**src/rtl/ex_operand_stage.sv**
```systemverilog
// ID/EX operand stage: latches decoded operands/control, forwards from MEM/WB,
// detects load-use hazards and inserts bubbles on flush or hazard.
module ex_operand_stage (
  input  logic        i_clk,
  input  logic        i_rst,
  input  logic        i_id_valid,
  input  logic [31:0] i_id_rs_data,
  input  logic [31:0] i_id_rt_data,
  input  logic [31:0] i_id_imm,
  input  logic [4:0]  i_id_rs,
  input  logic [4:0]  i_id_rt,
  input  logic [4:0]  i_id_rd,
  input  logic [1:0]  i_id_aluc,
  input  logic        i_id_alusrc,
  input  logic        i_id_uses_rt,
  input  logic        i_id_regwrite,
  input  logic        i_id_memread,
  input  logic        i_id_memwrite,
  input  logic        i_stall,
  input  logic        i_flush,
  input  logic        i_mem_regwrite,
  input  logic [4:0]  i_mem_rd,
  input  logic [31:0] i_mem_result,
  input  logic        i_wb_regwrite,
  input  logic [4:0]  i_wb_rd,
  input  logic [31:0] i_wb_result,
  output logic [31:0] o_ex_a,
  output logic [31:0] o_ex_b,
  output logic [1:0]  o_ex_aluc,
  output logic [31:0] o_ex_store_data,
  output logic [4:0]  o_ex_rd,
  output logic        o_ex_valid,
  output logic        o_ex_regwrite,
  output logic        o_ex_memread,
  output logic        o_ex_memwrite,
  output logic        o_hazard
);

  typedef struct packed {
    logic        valid;
    logic [31:0] rs_data;
    logic [31:0] rt_data;
    logic [31:0] imm;
    logic [4:0]  rs;
    logic [4:0]  rt;
    logic [4:0]  rd;
    logic [1:0]  aluc;
    logic        alusrc;
    logic        regwrite;
    logic        memread;
    logic        memwrite;
  } ex_regs_t;

  ex_regs_t    r_ex;
  ex_regs_t    w_nxt;
  logic [31:0] w_fwd_a;
  logic [31:0] w_fwd_b;
  logic        w_hazard;

  // MEM beats WB; register 0 is hardwired and never forwarded.
  function automatic logic [31:0] fwd_sel(
    input logic [4:0]  idx,
    input logic [31:0] raw,
    input logic        mem_we,
    input logic [4:0]  mem_rd,
    input logic [31:0] mem_res,
    input logic        wb_we,
    input logic [4:0]  wb_rd,
    input logic [31:0] wb_res
  );
    if (mem_we && (mem_rd != 5'd0) && (mem_rd == idx)) begin
      fwd_sel = mem_res;
    end else if (wb_we && (wb_rd != 5'd0) && (wb_rd == idx)) begin
      fwd_sel = wb_res;
    end else begin
      fwd_sel = raw;
    end
  endfunction

  assign w_fwd_a = fwd_sel(r_ex.rs, r_ex.rs_data, i_mem_regwrite, i_mem_rd, i_mem_result,
                           i_wb_regwrite, i_wb_rd, i_wb_result);
  assign w_fwd_b = fwd_sel(r_ex.rt, r_ex.rt_data, i_mem_regwrite, i_mem_rd, i_mem_result,
                           i_wb_regwrite, i_wb_rd, i_wb_result);

  assign w_hazard = ~i_flush & i_id_valid & r_ex.valid & r_ex.memread & (r_ex.rd != 5'd0) &
                    ((r_ex.rd == i_id_rs) | (i_id_uses_rt & (r_ex.rd == i_id_rt)));

  // Next EX contents: flush > stall > hazard bubble > load from decode.
  always_comb begin
    w_nxt = r_ex;
    if (i_flush) begin
      w_nxt = '0;
    end else if (i_stall) begin
      // Re-capture forwarded data so a WB result retiring during the stall is kept.
      w_nxt.rs_data = w_fwd_a;
      w_nxt.rt_data = w_fwd_b;
    end else if (w_hazard) begin
      w_nxt = '0;
    end else begin
      w_nxt.valid    = i_id_valid;
      w_nxt.rs_data  = i_id_rs_data;
      w_nxt.rt_data  = i_id_rt_data;
      w_nxt.imm      = i_id_imm;
      w_nxt.rs       = i_id_rs;
      w_nxt.rt       = i_id_rt;
      w_nxt.rd       = i_id_rd;
      w_nxt.aluc     = i_id_aluc;
      w_nxt.alusrc   = i_id_alusrc;
      w_nxt.regwrite = i_id_valid & i_id_regwrite;
      w_nxt.memread  = i_id_valid & i_id_memread;
      w_nxt.memwrite = i_id_valid & i_id_memwrite;
    end
  end

  // EX register set.
  always_ff @(posedge i_clk or posedge i_rst) begin
    if (i_rst) begin
      r_ex <= '0;
    end else begin
      r_ex <= w_nxt;
    end
  end

  assign o_ex_a          = w_fwd_a;
  assign o_ex_b          = r_ex.alusrc ? r_ex.imm : w_fwd_b;
  assign o_ex_store_data = w_fwd_b;
  assign o_ex_aluc       = r_ex.aluc;
  assign o_ex_rd         = r_ex.rd;
  assign o_ex_valid      = r_ex.valid;
  assign o_ex_regwrite   = r_ex.regwrite;
  assign o_ex_memread    = r_ex.memread;
  assign o_ex_memwrite   = r_ex.memwrite;
  assign o_hazard        = w_hazard;

endmodule

```
**config.mk**
```make
export PLATFORM = asap7
export DESIGN_NAME = ex_operand_stage
export DESIGN_NICKNAME = d
export VERILOG_FILES = /design/src/rtl/ex_operand_stage.sv
export SDC_FILE = /design/constraint.sdc
export NUM_CORES = 1
export LEC_CHECK = 0
export BUFFER_PORTS_ARGS = -buffer_cell BUFx2_ASAP7_75t_R
export CORE_MARGIN = 2.5
export CORE_UTILIZATION = 40
export CORNER = BC
export DETAILED_ROUTE_END_ITERATION = 16
export PLACE_DENSITY = 0.69
export SYNTH_ARGS = -nofsm -noshare
export SYNTH_HDL_FRONTEND = slang
export SYNTH_SLANG_ARGS = --single-unit
```
**constraint.sdc**
```tcl
# times in ps, capacitances in fF
create_clock -name i_clk -period 565 [get_ports i_clk]
set_input_delay 28.25 -clock i_clk [delete_from_list [all_inputs] [get_ports i_clk]]
set_output_delay 28.25 -clock i_clk [all_outputs]
set_load 1 [all_outputs]
```
# Yosys cells after proc, flatten, opt, wreduce, memory -nomap -nowiden
# Cells that the tools add are included.
[totals]
register_bits = 118
input_bits = 199
output_inout_bits = 108
[op_classes]
eq_ne = 7
muxes = 10
n_bitwise = 11
n_reduce_logical = 9
[ops]
columns = ["cell", "n"]
rows = [
  ["$mux 118", 2],
  ["$mux 32", 5],
  ["$mux 64", 1],
  ["$mux 53", 1],
  ["$eq 5x5->1", 6],
  ["$reduce_bool 5->1", 3],
  ["$and 1x1->1", 9],
  ["$logic_and 1x1->1", 6],
  ["$ne 2x1->1 const B", 1],
  ["$mux 1", 1],
  ["$not 1->1", 1],
  ["$or 1x1->1", 1],
]

# Depth between registers and ports, before layout
# Gate-level depths: netlist (run 1).
[depth]
ltp_word = 9
depth_mapped = 8
ltp_nobuf = 5

# Worst setup path after synthesis (run 1)
# OpenSTA, ideal clock, no wires.
[synth_path]
kind = "reg2out"
start = "reg r_ex[12] in the netlist's numbering"
end = "out o_ex_b[10]"
arrival_time_ps = 197.8
slack_ps = 338.9
path_stages_with_launch = 8
cell_sequence = "DFFASRHQNx1 -> XOR2x2 -> AND5x1 -> BUFx6f -> AND2x4 -> BUFx6f -> OA31x2 -> AO21x1"
[synth_between]
elab_chain_cells = 5
[synth_rtl]
columns = ["element", "line", "text"]
rows = [
  ["start, declared", "54", "ex_regs_t r_ex;"],
  ["start signal, assigned", "120", "r_ex <= w_nxt;"],
  ["$eq 5x5->1", "73", "end else if (wb_we && (wb_rd != 5'd0) && (wb_rd == idx)) begin"],
  ["$logic_and 1x1->1", "73", ""],
  ["$mux 32", "73", ""],
  ["$mux 32 (*)", "71", "if (mem_we && (mem_rd != 5'd0) && (mem_rd == idx)) begin"],
  ["via o_ex_store_data[10]", "30", "output logic [31:0] o_ex_store_data,"],
  ["$mux 32 (*)", "125", "assign o_ex_b = r_ex.alusrc ? r_ex.imm : w_fwd_b;"],
  ["end, declared", "28", "output logic [31:0] o_ex_b,"],
]
# Mark *: on every way through the listed nets, which the timed path passes. The rest lies on a longest branch.

# Worst setup path in the final report (run 1)
[layout_path]
start = "reg r_ex[12] in the netlist's numbering"
end = "out o_ex_b[3]"
[layout_between]
elab_chain_cells = 5
[layout_rtl]
columns = ["element", "line"]
rows = [
  ["$eq 5x5->1", "73"],
  ["$logic_and 1x1->1", "73"],
  ["$mux 32", "73"],
  ["$mux 32 (*)", "71"],
  ["$mux 32 (*)", "125"],
]
# Mark *: on every way between the ends. The rest lies on a longest branch, timed or not.

==> results of run 1 <==
-- layout make-up --
cell class / instances / area share, %
clock buffers: 20 / 2.32
tie cells: 118 / 2.95
repair buffers: 667 / 27.9
clock inverters: 12 / 0.749
well taps: 126 / 2.10
flip-flops and latches: 118 / 25.5
multi-input cells: 500 / 36.2
inverters: 89 / 2.25
-- synth_stat cells, types with 2 or more instances --
library cell | count | area (sq um)
XOR2x2 | 11 | 1.76
AND2x2 | 3 | 0.262
NAND2x1 | 3 | 0.262
AO21x1 | 33 | 2.89
INVx1 | 89 | 3.89
BUFx2 | 75 | 5.47
XNOR2x2 | 15 | 2.41
AOI22x1 | 2 | 0.292
AND3x1 | 65 | 5.69
OA21x2 | 2 | 0.204
AO32x1 | 117 | 13.6
BUFx6f | 9 | 1.31
NAND3x1 | 32 | 5.13
DFFASRHQNx1 | 118 | 44.7
AOI21x1 | 63 | 7.35
BUFx12f | 5 | 1.31
OR5x1 | 5 | 0.583
NOR2x1 | 33 | 2.89
OA31x2 | 63 | 13.8
XNOR2x1 | 4 | 0.700
BUFx4f | 6 | 0.700
OR4x1 | 2 | 0.204
OA22x2 | 2 | 0.292
AND5x1 | 3 | 0.350
OR3x1 | 33 | 2.89
BUFx3 | 4 | 0.350
-- stage by stage --
step	util [%]	instances	hold WS [ps]	setup slack [ps]	power [W]
2_1_floorplan	-	924	29.9	318	0.000406
3_3_place_gp	48.9	1267	41.5	235	0.000478
3_5_place_dp	48.9	1267	41.8	235	0.000479
4_1_cts	57.2	1560	-25.3	170	0.000894
5_1_grt	59.4	1650	-0.632	147	0.000935
6_report	59.4	1650	1.47	157	0.000910
-- worst min-delay path: stages --
cell	delay, ps
BUFx2	10
BUFx2	13
INVx3	39
-- power breakdown --
group          switching, W  internal [W]
registers         0.0000145      0.000231
logic              0.000137      0.000150
clock network      0.000160      0.000217
total              0.000311      0.000599
-- flip-flops by register name, summed over array words and instances, names as in the netlist --
signal and cells:
o_ex_aluc 2, o_ex_memread 1, o_ex_memwrite 1, o_ex_rd 5, o_ex_regwrite 1, o_ex_valid 1, r_ex 107
-- cells by family (layout without fill, tap and decap cells) --
family | Yosys count | in the layout | share of synthesized area [%]
flops | 118 | 118 | 37.1
simple gates | 185 | 185 | 15.9
compound gates | 284 | 284 | 32.0
other cells | 1 | 118 | 0.0362
xor+xnor | 31 | 31 | 4.18
buf+inv | 188 | 788 | 10.8
-- layer usage --
layer	wire (microns)	GRT usage, %	vias up
M1	-	-	4275
M5	283	4.30	0
M2	1400	20.3	6415
M6	0	0	0
M3	1950	18.0	1254
M7	0	0	-
M4	736	6.25	217
-- final timing paths --
kind	cells after the start	slack (ps)	to
max reg2reg	6	224	r_ex[97]
min	3	1	r_ex[60]
max	7	157	o_ex_b[3]
max in group asynchronous	4	446	r_ex[45]
min in group i_clk	4	3	r_ex[15]
min reg2reg	2	54	o_ex_valid
-- placed cells by master (no fill, tap or decap), types with 2 or more instances in the layout --
cell,count
AND5x2,3
INVx1,87
OR5x1,5
OA31x2,63
AND2x2,2
DFFASRHQNx1,118
OR3x1,33
NOR2x1,33
AOI22x1,2
TIEHIx1,118
INVx4,3
AND3x1,65
XOR2x2,11
BUFx2,657
NAND3x1,32
XNOR2x2,15
OA22x2,2
INVx5,5
AND2x4,2
AO21x1,33
BUFx6f,2
AO32x1,117
BUFx3,8
AOI21x1,63
BUFx10,16
OR4x1,2
INVx3,4
BUFx12,3
XNOR2x1,4
NAND2x1,3
OA21x2,2
-- what timing repair did --
action,CTS,global route
hold buffers,261,90
hold endpoints to repair,121,50
endpoints found under the setup margin,0,0
gates resized for setup,0,0
==> flow_summary_export.csv, run 1 <==
group,metric,value,unit
route,vias_per_cell,7.37,
route,avgRoutedWirePerCell,2.65,microns
sta,drv_slew,0,
worst_setup_path,critPathBufInv,2,
sta,clock_skew,5.94,ps
die,die_x,22.4,microns
cts,cts.sinks,118,
route,first_pass_iters,4,
cts,insertion_delay,66,ps
cts,cts_buffers,17,
global_routing,grt_pass1_vias,10500,
yosys,yosysWarnings,1,
yosys,synth_ff_type,"DFFASRHQNx1",
layout,fin_nets,1710,
sta,rsz0062_at_grt,"false",
worst_setup_path,rr_startpoint,"r_ex[20]",
sta,fmax,2450,MHz
yosys,synth-seq-area-share,37.1,%
die,core-area,295,sq um
worst_setup_path,cp_top_family,"simple AND/OR/NAND/NOR gates",
global_routing,grt_start_max_net_pins,96,
placement,portBuffers,306,
outcome,outcome,"complete, no violations",
sta,finalHoldViolCount,0,
yosys,avgSynthCellArea,0.150,sq um
worst_setup_path,worstPathMaxFanout,33,
worst_setup_path,endpoint_kind,"primary output",
worst_setup_path,crit_chain,"XOR2x2 > AND5x2 > BUFx3 > AND2x4 > OA31x2 > AO21x1 > BUFx2",
layout,syn2layout_area_growth,45.0,%
sta,maxSlewHeadroom,8.43,%
layout,post-route-cell-area,175,sq um
global_routing,grt_pass1_wl,6270,microns
cts,root_buffer,"BUFx4",
global_routing,grt-ovfl-total,0,
route,vias,12200,
worst_setup_path,cp_slowest_cell,"DFFASRHQNx1",
route,drt.antenna.violating_nets,0,
worst_setup_path,critPathKind,"register to primary output",
layout,fillers,1437,
placement,postPlaceCellArea,144,sq um
layout,multiInputGateArea,63.3,sq um
yosys,netlist_instances,807,
route,drt-total-wl,4370,microns
die,dieArea,501,sq um
die,die_h,22.4,microns
cts,cts_setup_buffers,0,
route,drc_errors,0,
power_and_ir_drop,ir_worst_vdd,0.00237,V
worst_setup_path,critPathLaunch,"r_ex[12]",
layout,seq_area,44.7,sq um
yosys,synth_seq_cells,118,
placement,gp_congestion,0.563,
min_path,hold_class,"input port to async pin",
die,rows,63,
die,start_util,40.9,%
sta,setup_viol,0,
layout,drive_gt1_share,52.8,%
cts,cts_tree,"done",
worst_setup_path,crit_path_max_incr_delay,53,ps
sta,period_share,72.1,%
run,cap_violations,0,
cts,h-tree-depth,4,
worst_setup_path,start_kind,"register",
cts,clockBufferDepth,2,
yosys,syn-cell-area,121,sq um
die,io_pins,307,
global_routing,grt_usage,9.88,%
route,drt-initial-drc-count,259,
power_and_ir_drop,powerDensity,5200,nW/um^2
yosys,synth_async_sr_flop_share,100,%
sta,worstMarginPinSlew,293,ps
power_and_ir_drop,leakage,86.0,nW
layout,insertedDiodeCount,0,
placement,dpl.hpwl,2930,microns
sta,layout_min_cycle_time,408,ps
cts,clk_pin_slew,13,ps
yosys,yosys.cell_types.count,36,
worst_setup_path,required,537,ps
worst_setup_path,cp.arrival,379,ps
sta,setup_tns,0,ps
No activity file was read; power rests on OpenSTA's default activity.
==> inputs of run 2 (changes only) <==
- clock period: 565 -> 420 ps (I/O delays scaled with it)
==> run 2 against run 1 <==
Final cell count grew 0.79%. Largest cell class unchanged. Sequential share of layout area down 0.20 points. Wire length rose by 0.66%. Combinational power grew 36%. Non-clock buffer count up 13.
==> flow_summary_export.csv, run 2 (same netlist as run 1, synthesis figures left out) <==
group,metric,value,unit
sta,fin_ws,27.4,ps
layout,post-route-cell-area,176,sq um
worst_setup_path,reg2regPathDepth,7,
min_path,whs_endpoint,"r_ex[21]",
route,avgRoutedWirePerCell,2.65,microns
sta,finalHoldViolCount,0,
placement,postPlaceCellArea,145,sq um
cts,post_cts_resized,0,
worst_setup_path,rr_startpoint,"r_ex[19]",
worst_setup_path,crit_path_max_incr_delay,67,ps
cts,insertion_delay,63,ps
min_path,hold_class,"input port to register",
layout,insertedDiodeCount,0,
layout,final_common_cell,"BUFx2",
placement,portBuffers,306,
route,first_pass_iters,6,
layout,layout_common_cells,"BUFx2 (667), DFFASRHQNx1 (118), TIEHIx1 (118), AO32x1 (117), INVx1 (87)",
global_routing,grt-ovfl-total,0,
outcome,outcome,"complete, no violations",
sta,period_share,93.5,%
sta,worstMarginPinSlew,300,ps
worst_setup_path,endpoint_kind,"primary output",
layout,largest_reg_flops,107,
worst_setup_path,required,399,ps
power_and_ir_drop,ir_worst_vdd,0.00286,V
route,vias,12100,
route,vias_per_cell,7.30,
power_and_ir_drop,leakage,87.5,nW
worst_setup_path,critPathKind,"register to primary output",
route,drt-total-wl,4400,microns
route,drt.antenna.violating_nets,0,
worst_setup_path,worstPathMaxFanout,33,
layout,top_register,"r_ex",
cts,root_buffer,"BUFx4",
global_routing,grt_pass1_vias,10800,
cts,cts_buffers,17,
die,io_pins,307,
die,core-area,295,sq um
cts,cts.sinks,118,
die,die_x,22.4,microns
sta,setup_viol,0,
cts,h-tree-depth,4,
layout,final_util,59.8,%
die,die_h,22.4,microns
placement,post-place-ws,110,ps
sta,drv_slew,0,
layout,fin_nets,1723,
layout,drive_gt1_share,53.2,%
worst_setup_path,start_kind,"register",
die,start_util,40.9,%
worst_setup_path,crit_chain,"XNOR2x1 > OR5x1 > BUFx3 > NOR2x2 > OA31x2 > BUFx2",
cts,cts_tree,"done",
min_path,hold_start,"i_id_imm[0]",
global_routing,grt_usage,10.1,%
layout,syn2layout_area_growth,46.2,%
sta,clock_skew,3.74,ps
global_routing,grt_pass1_wl,6390,microns
worst_setup_path,reg2reg_to,"r_ex[86]",
die,rows,63,
route,drt-initial-drc-count,281,
die,dieArea,501,sq um
cts,clockBufferDepth,2,
placement,dpl.hpwl,2960,microns
min_path,hold-path-cell-count,5,
worst_setup_path,cp.arrival,372,ps
sta,fmax,2550,MHz
worst_setup_path,cp_slowest_cell,"NOR2x2",
sta,maxSlewHeadroom,6.25,%
global_routing,grt_start_max_net_pins,116,
placement,gp_congestion,0.579,
sta,setup_tns,0,ps
route,drc_errors,0,
power_and_ir_drop,powerDensity,7000,nW/um^2
sta,layout_min_cycle_time,393,ps
run,cap_violations,0,
sta,rsz0062_at_grt,"false",
worst_setup_path,r2r_setup_slack,81,ps
cts,clk_pin_slew,12,ps
## run 2: worst max-delay path: cells and delay by family (launching register included)
| family | cells | cell delay, ps |
|---|---|---|
| and+or+nand+nor | 2 | 100 |
| DFF | 1 | 55 |
| buffers and inverters | 2 | 49 |
| AOI/OAI and AO/OA | 1 | 49 |
| xor gates and xnor gates | 1 | 22 |
## run 2: power breakdown
| group | switching, W | leakage [nW] | internal [W] |
|---|---|---|---|
| clock | 0.000189 | 4.82 | 0.000323 |
| sequential | 0.0000199 | 12.6 | 0.000312 |
| combinational | 0.000186 | 70.1 | 0.000205 |
| total | 0.000395 | 87.5 | 0.000839 |
## run 2: layout make-up
type,count,area [sq um]
flip-flops and latches,118,44.7
fillers,1392,118
inverters,89,3.94
clock inverters,5,0.408
clock buffers,27,4.88
well taps,126,3.67
tie cells,118,5.16
multi-input cells,500,63.3
repair buffers,680,50.3
## run 2: repair_timing
action | 4_1_cts | 5_1_grt
hold buffers | 264 | 93
hold endpoints to repair | 163 | 75
setup buffers | 0 | 0
## run 2: layer usage
metal  global-route usage (%)  wire (microns)
M2                       20.5            1430
M3                       18.7            1990
M4                       6.17             681
M5                       4.45             297
M6                          0               1
M7                          0               0
## run 2: stage by stage
step | std cells | total power (W) | hold slack (ps)
6_report | 1663 | 0.00123 | 4.51
5_1_grt | 1663 | 0.00127 | 0.0850
4_1_cts | 1570 | 0.00122 | -32.5
3_5_place_dp | 1274 | 0.000647 | 34.5
3_3_place_gp | 1274 | 0.000645 | 34.3
2_1_floorplan | 924 | 0.000546 | 22.6
## run 2: worst max-delay path by stage
stage,startpoint,end,slack [ps],cells after the start
3_5_place_dp,r_ex[19],o_ex_a[10],110,6
6_report,r_ex[19],o_ex_a[6],27,6
2_1_floorplan,i_rst,o_ex_aluc[0],180,1
3_3_place_gp,r_ex[19],o_ex_a[10],110,6
5_1_grt,r_ex[19],o_ex_a[1],14,6
4_1_cts,r_ex[19],o_ex_a[10],40,6
==> inputs of run 3 (changes only) <==
- CAP_MARGIN: not set -> 15
- PLACE_DENSITY: 0.69 -> 0.71
- clock period: 420 -> 330 ps (I/O delays scaled with it)
==> run 3 against run 2 <==
Clock power grew 29%. Register-to-register slack lost 36 ps. Total power grew 32%. Non-clock buffer count grew 136. Critical path depth is the same. Hold slack lost 1.9 ps. Flip-flop and latch count is the same. Critical path type unchanged. Largest cell class unchanged.
==> flow_summary_export.csv, run 3 (same netlist as run 1, synthesis figures left out) <==
group,metric,value,unit
route,drt.antenna.violating_nets,0,
worst_setup_path,crit_chain,"XNOR2x1 > OR5x2 > BUFx4f > OR3x1 > OA31x2 > BUFx2",
placement,gp_congestion,0.576,
sta,worstMarginPinSlew,252,ps
layout,multiInputGateArea,63.7,sq um
die,start_util,40.9,%
cts,clockBufferDepth,2,
placement,post-place-ws,66.8,ps
route,drt-total-wl,4750,microns
run,cap_violations,0,
layout,syn2layout_area_growth,55.1,%
min_path,hold-path-cell-count,5,
global_routing,grt_pass1_vias,10500,
layout,post-route-cell-area,187,sq um
die,die_h,22.4,microns
sta,period_share,98.3,%
sta,fmax,3080,MHz
die,die_x,22.4,microns
die,core-area,295,sq um
worst_setup_path,cp.arrival,308,ps
cts,cts_tree,"done",
placement,dp_cells,1284,
power_and_ir_drop,leakage,94.8,nW
worst_setup_path,worstPathMaxFanout,32,
worst_setup_path,endpoint_kind,"primary output",
sta,layout_min_cycle_time,324,ps
worst_setup_path,crit_path_max_incr_delay,56,ps
worst_setup_path,critPathBufInv,2,
sta,clock_skew,5.69,ps
route,first_pass_iters,4,
route,avgRoutedWirePerCell,2.64,microns
cts,cts.sinks,118,
sta,drv_slew,0,
cts,insertion_delay,65,ps
worst_setup_path,r2r_setup_slack,45,ps
worst_setup_path,start_kind,"register",
global_routing,grt_pass1_wl,6240,microns
placement,dpl.hpwl,3020,microns
sta,setup_viol,0,
worst_setup_path,critPathKind,"register to primary output",
die,rows,63,
placement,postPlaceCellArea,146,sq um
placement,portBuffers,306,
sta,fin_hold_ws,2.60,ps
sta,maxSlewHeadroom,21.1,%
worst_setup_path,cp_num_cells,6,
layout,seq_area,44.7,sq um
power_and_ir_drop,ir_worst_vdd,0.00374,V
cts,h-tree-depth,4,
cts,root_buffer,"BUFx4",
layout,insertedDiodeCount,0,
layout,finalNonFillerCells,1800,
layout,top_register,"r_ex",
layout,fillers,1259,
power_and_ir_drop,powerDensity,8700,nW/um^2
worst_setup_path,cp_top_family,"simple AND/OR/NAND/NOR gates",
route,vias,13000,
cts,cts_buffers,17,
sta,fin_ws,5.51,ps
layout,final_common_cell,"BUFx2",
route,drt-initial-drc-count,338,
global_routing,grt_usage,9.91,%
sta,finalHoldViolCount,0,
layout,fin_nets,1861,
die,dieArea,501,sq um
layout,drive_gt1_share,57.0,%
min_path,hold_class,"input port to register",
worst_setup_path,reg2regPathDepth,8,
worst_setup_path,cp_slowest_cell,"DFFASRHQNx1",
route,drc_errors,0,
global_routing,grt_start_max_net_pins,66,
worst_setup_path,required,314,ps
layout,largest_reg_flops,107,
cts,clk_pin_slew,11,ps
global_routing,grt-ovfl-total,0,
route,vias_per_cell,7.20,
outcome,outcome,"complete, no violations",
layout,layout_common_cells,"BUFx2 (785), DFFASRHQNx1 (118), TIEHIx1 (118), AO32x1 (117), INVx1 (87)",
die,io_pins,307,
-- run 3: changes by cell type in the layout (fill, tap and decap cells not counted), moves of 2 or more --
cell / delta
INVx4: -3
BUFx3: +13
INVx3: +2
BUFx2: +118
-- run 3: what timing repair did --
| item | 4_1_cts | 5_1_grt |
|---|---|---|
| hold buffers | 264 | 213 |
| pin swaps | 0 | 2 |
| setup endpoints to repair | 9 | 77 |
| resized for setup | 1 | 7 |
| endpoints found under the hold margin | 175 | 163 |
| cloned | 0 | 2 |
| setup buffers | 0 | 6 |
-- run 3: power by group --
| group | internal [W] | switching [W] |
|---|---|---|
| clock | 0.000424 | 0.000238 |
| sequential | 0.000396 | 0.0000242 |
| combinational | 0.000291 | 0.000254 |
| total | 0.00111 | 0.000517 |
-- run 3: per-stage QoR --
stage	setup TNS, ps	util (%)	total power (W)
floorplan	0	-	0.000695
global placement	0	49.6	0.000824
detailed placement	0	49.6	0.000827
CTS	0	57.9	0.00156
global route	-0.443	63.5	0.00167
finish	0	63.5	0.00163
-- run 3: routing by layer --
metal / GRT usage (%) / vias to the layer above / share of wire [%] / wire (microns)
M1: - / 4579 / - / -
M4: 6.01 / 233 / 16 / 779
M3: 18.0 / 1290 / 46 / 2190
M6: 0 / 0 / 0 / 0
M2: 20.4 / 6863 / 31 / 1470
M5: 4.60 / 2 / 6.6 / 313
M7: 0 / - / 0 / 0
-- run 3: worst reg2reg max path, delay by kind of cell, from the launching register on --
kind,cells,stage delay (ps)
compound gates,3,101
buf+inv,3,64
flops,1,51
simple gates,1,32
xor+xnor,1,29
-- run 3: final timing paths --
check / startpoint / to
worst min-delay path: i_id_rt_data[22] / r_ex[75]
max in group asynchronous: i_rst / r_ex[98]
worst max-delay path: r_ex[17] / o_ex_a[6]
worst max register to register: o_ex_rd[1] / r_ex[59]
worst min register to register: o_ex_memwrite / o_ex_memwrite
min in group asynchronous: i_rst / r_ex[26]
-- run 3: cell type report --
class	count	share of cell area, %
clock buffer	26	2.65
sequential	118	23.9
tap	126	1.96
clock inverter	5	0.210
tie	118	2.76
multi-input combinational	502	34.0
timing repair buffer	816	32.4
inverter	89	2.10
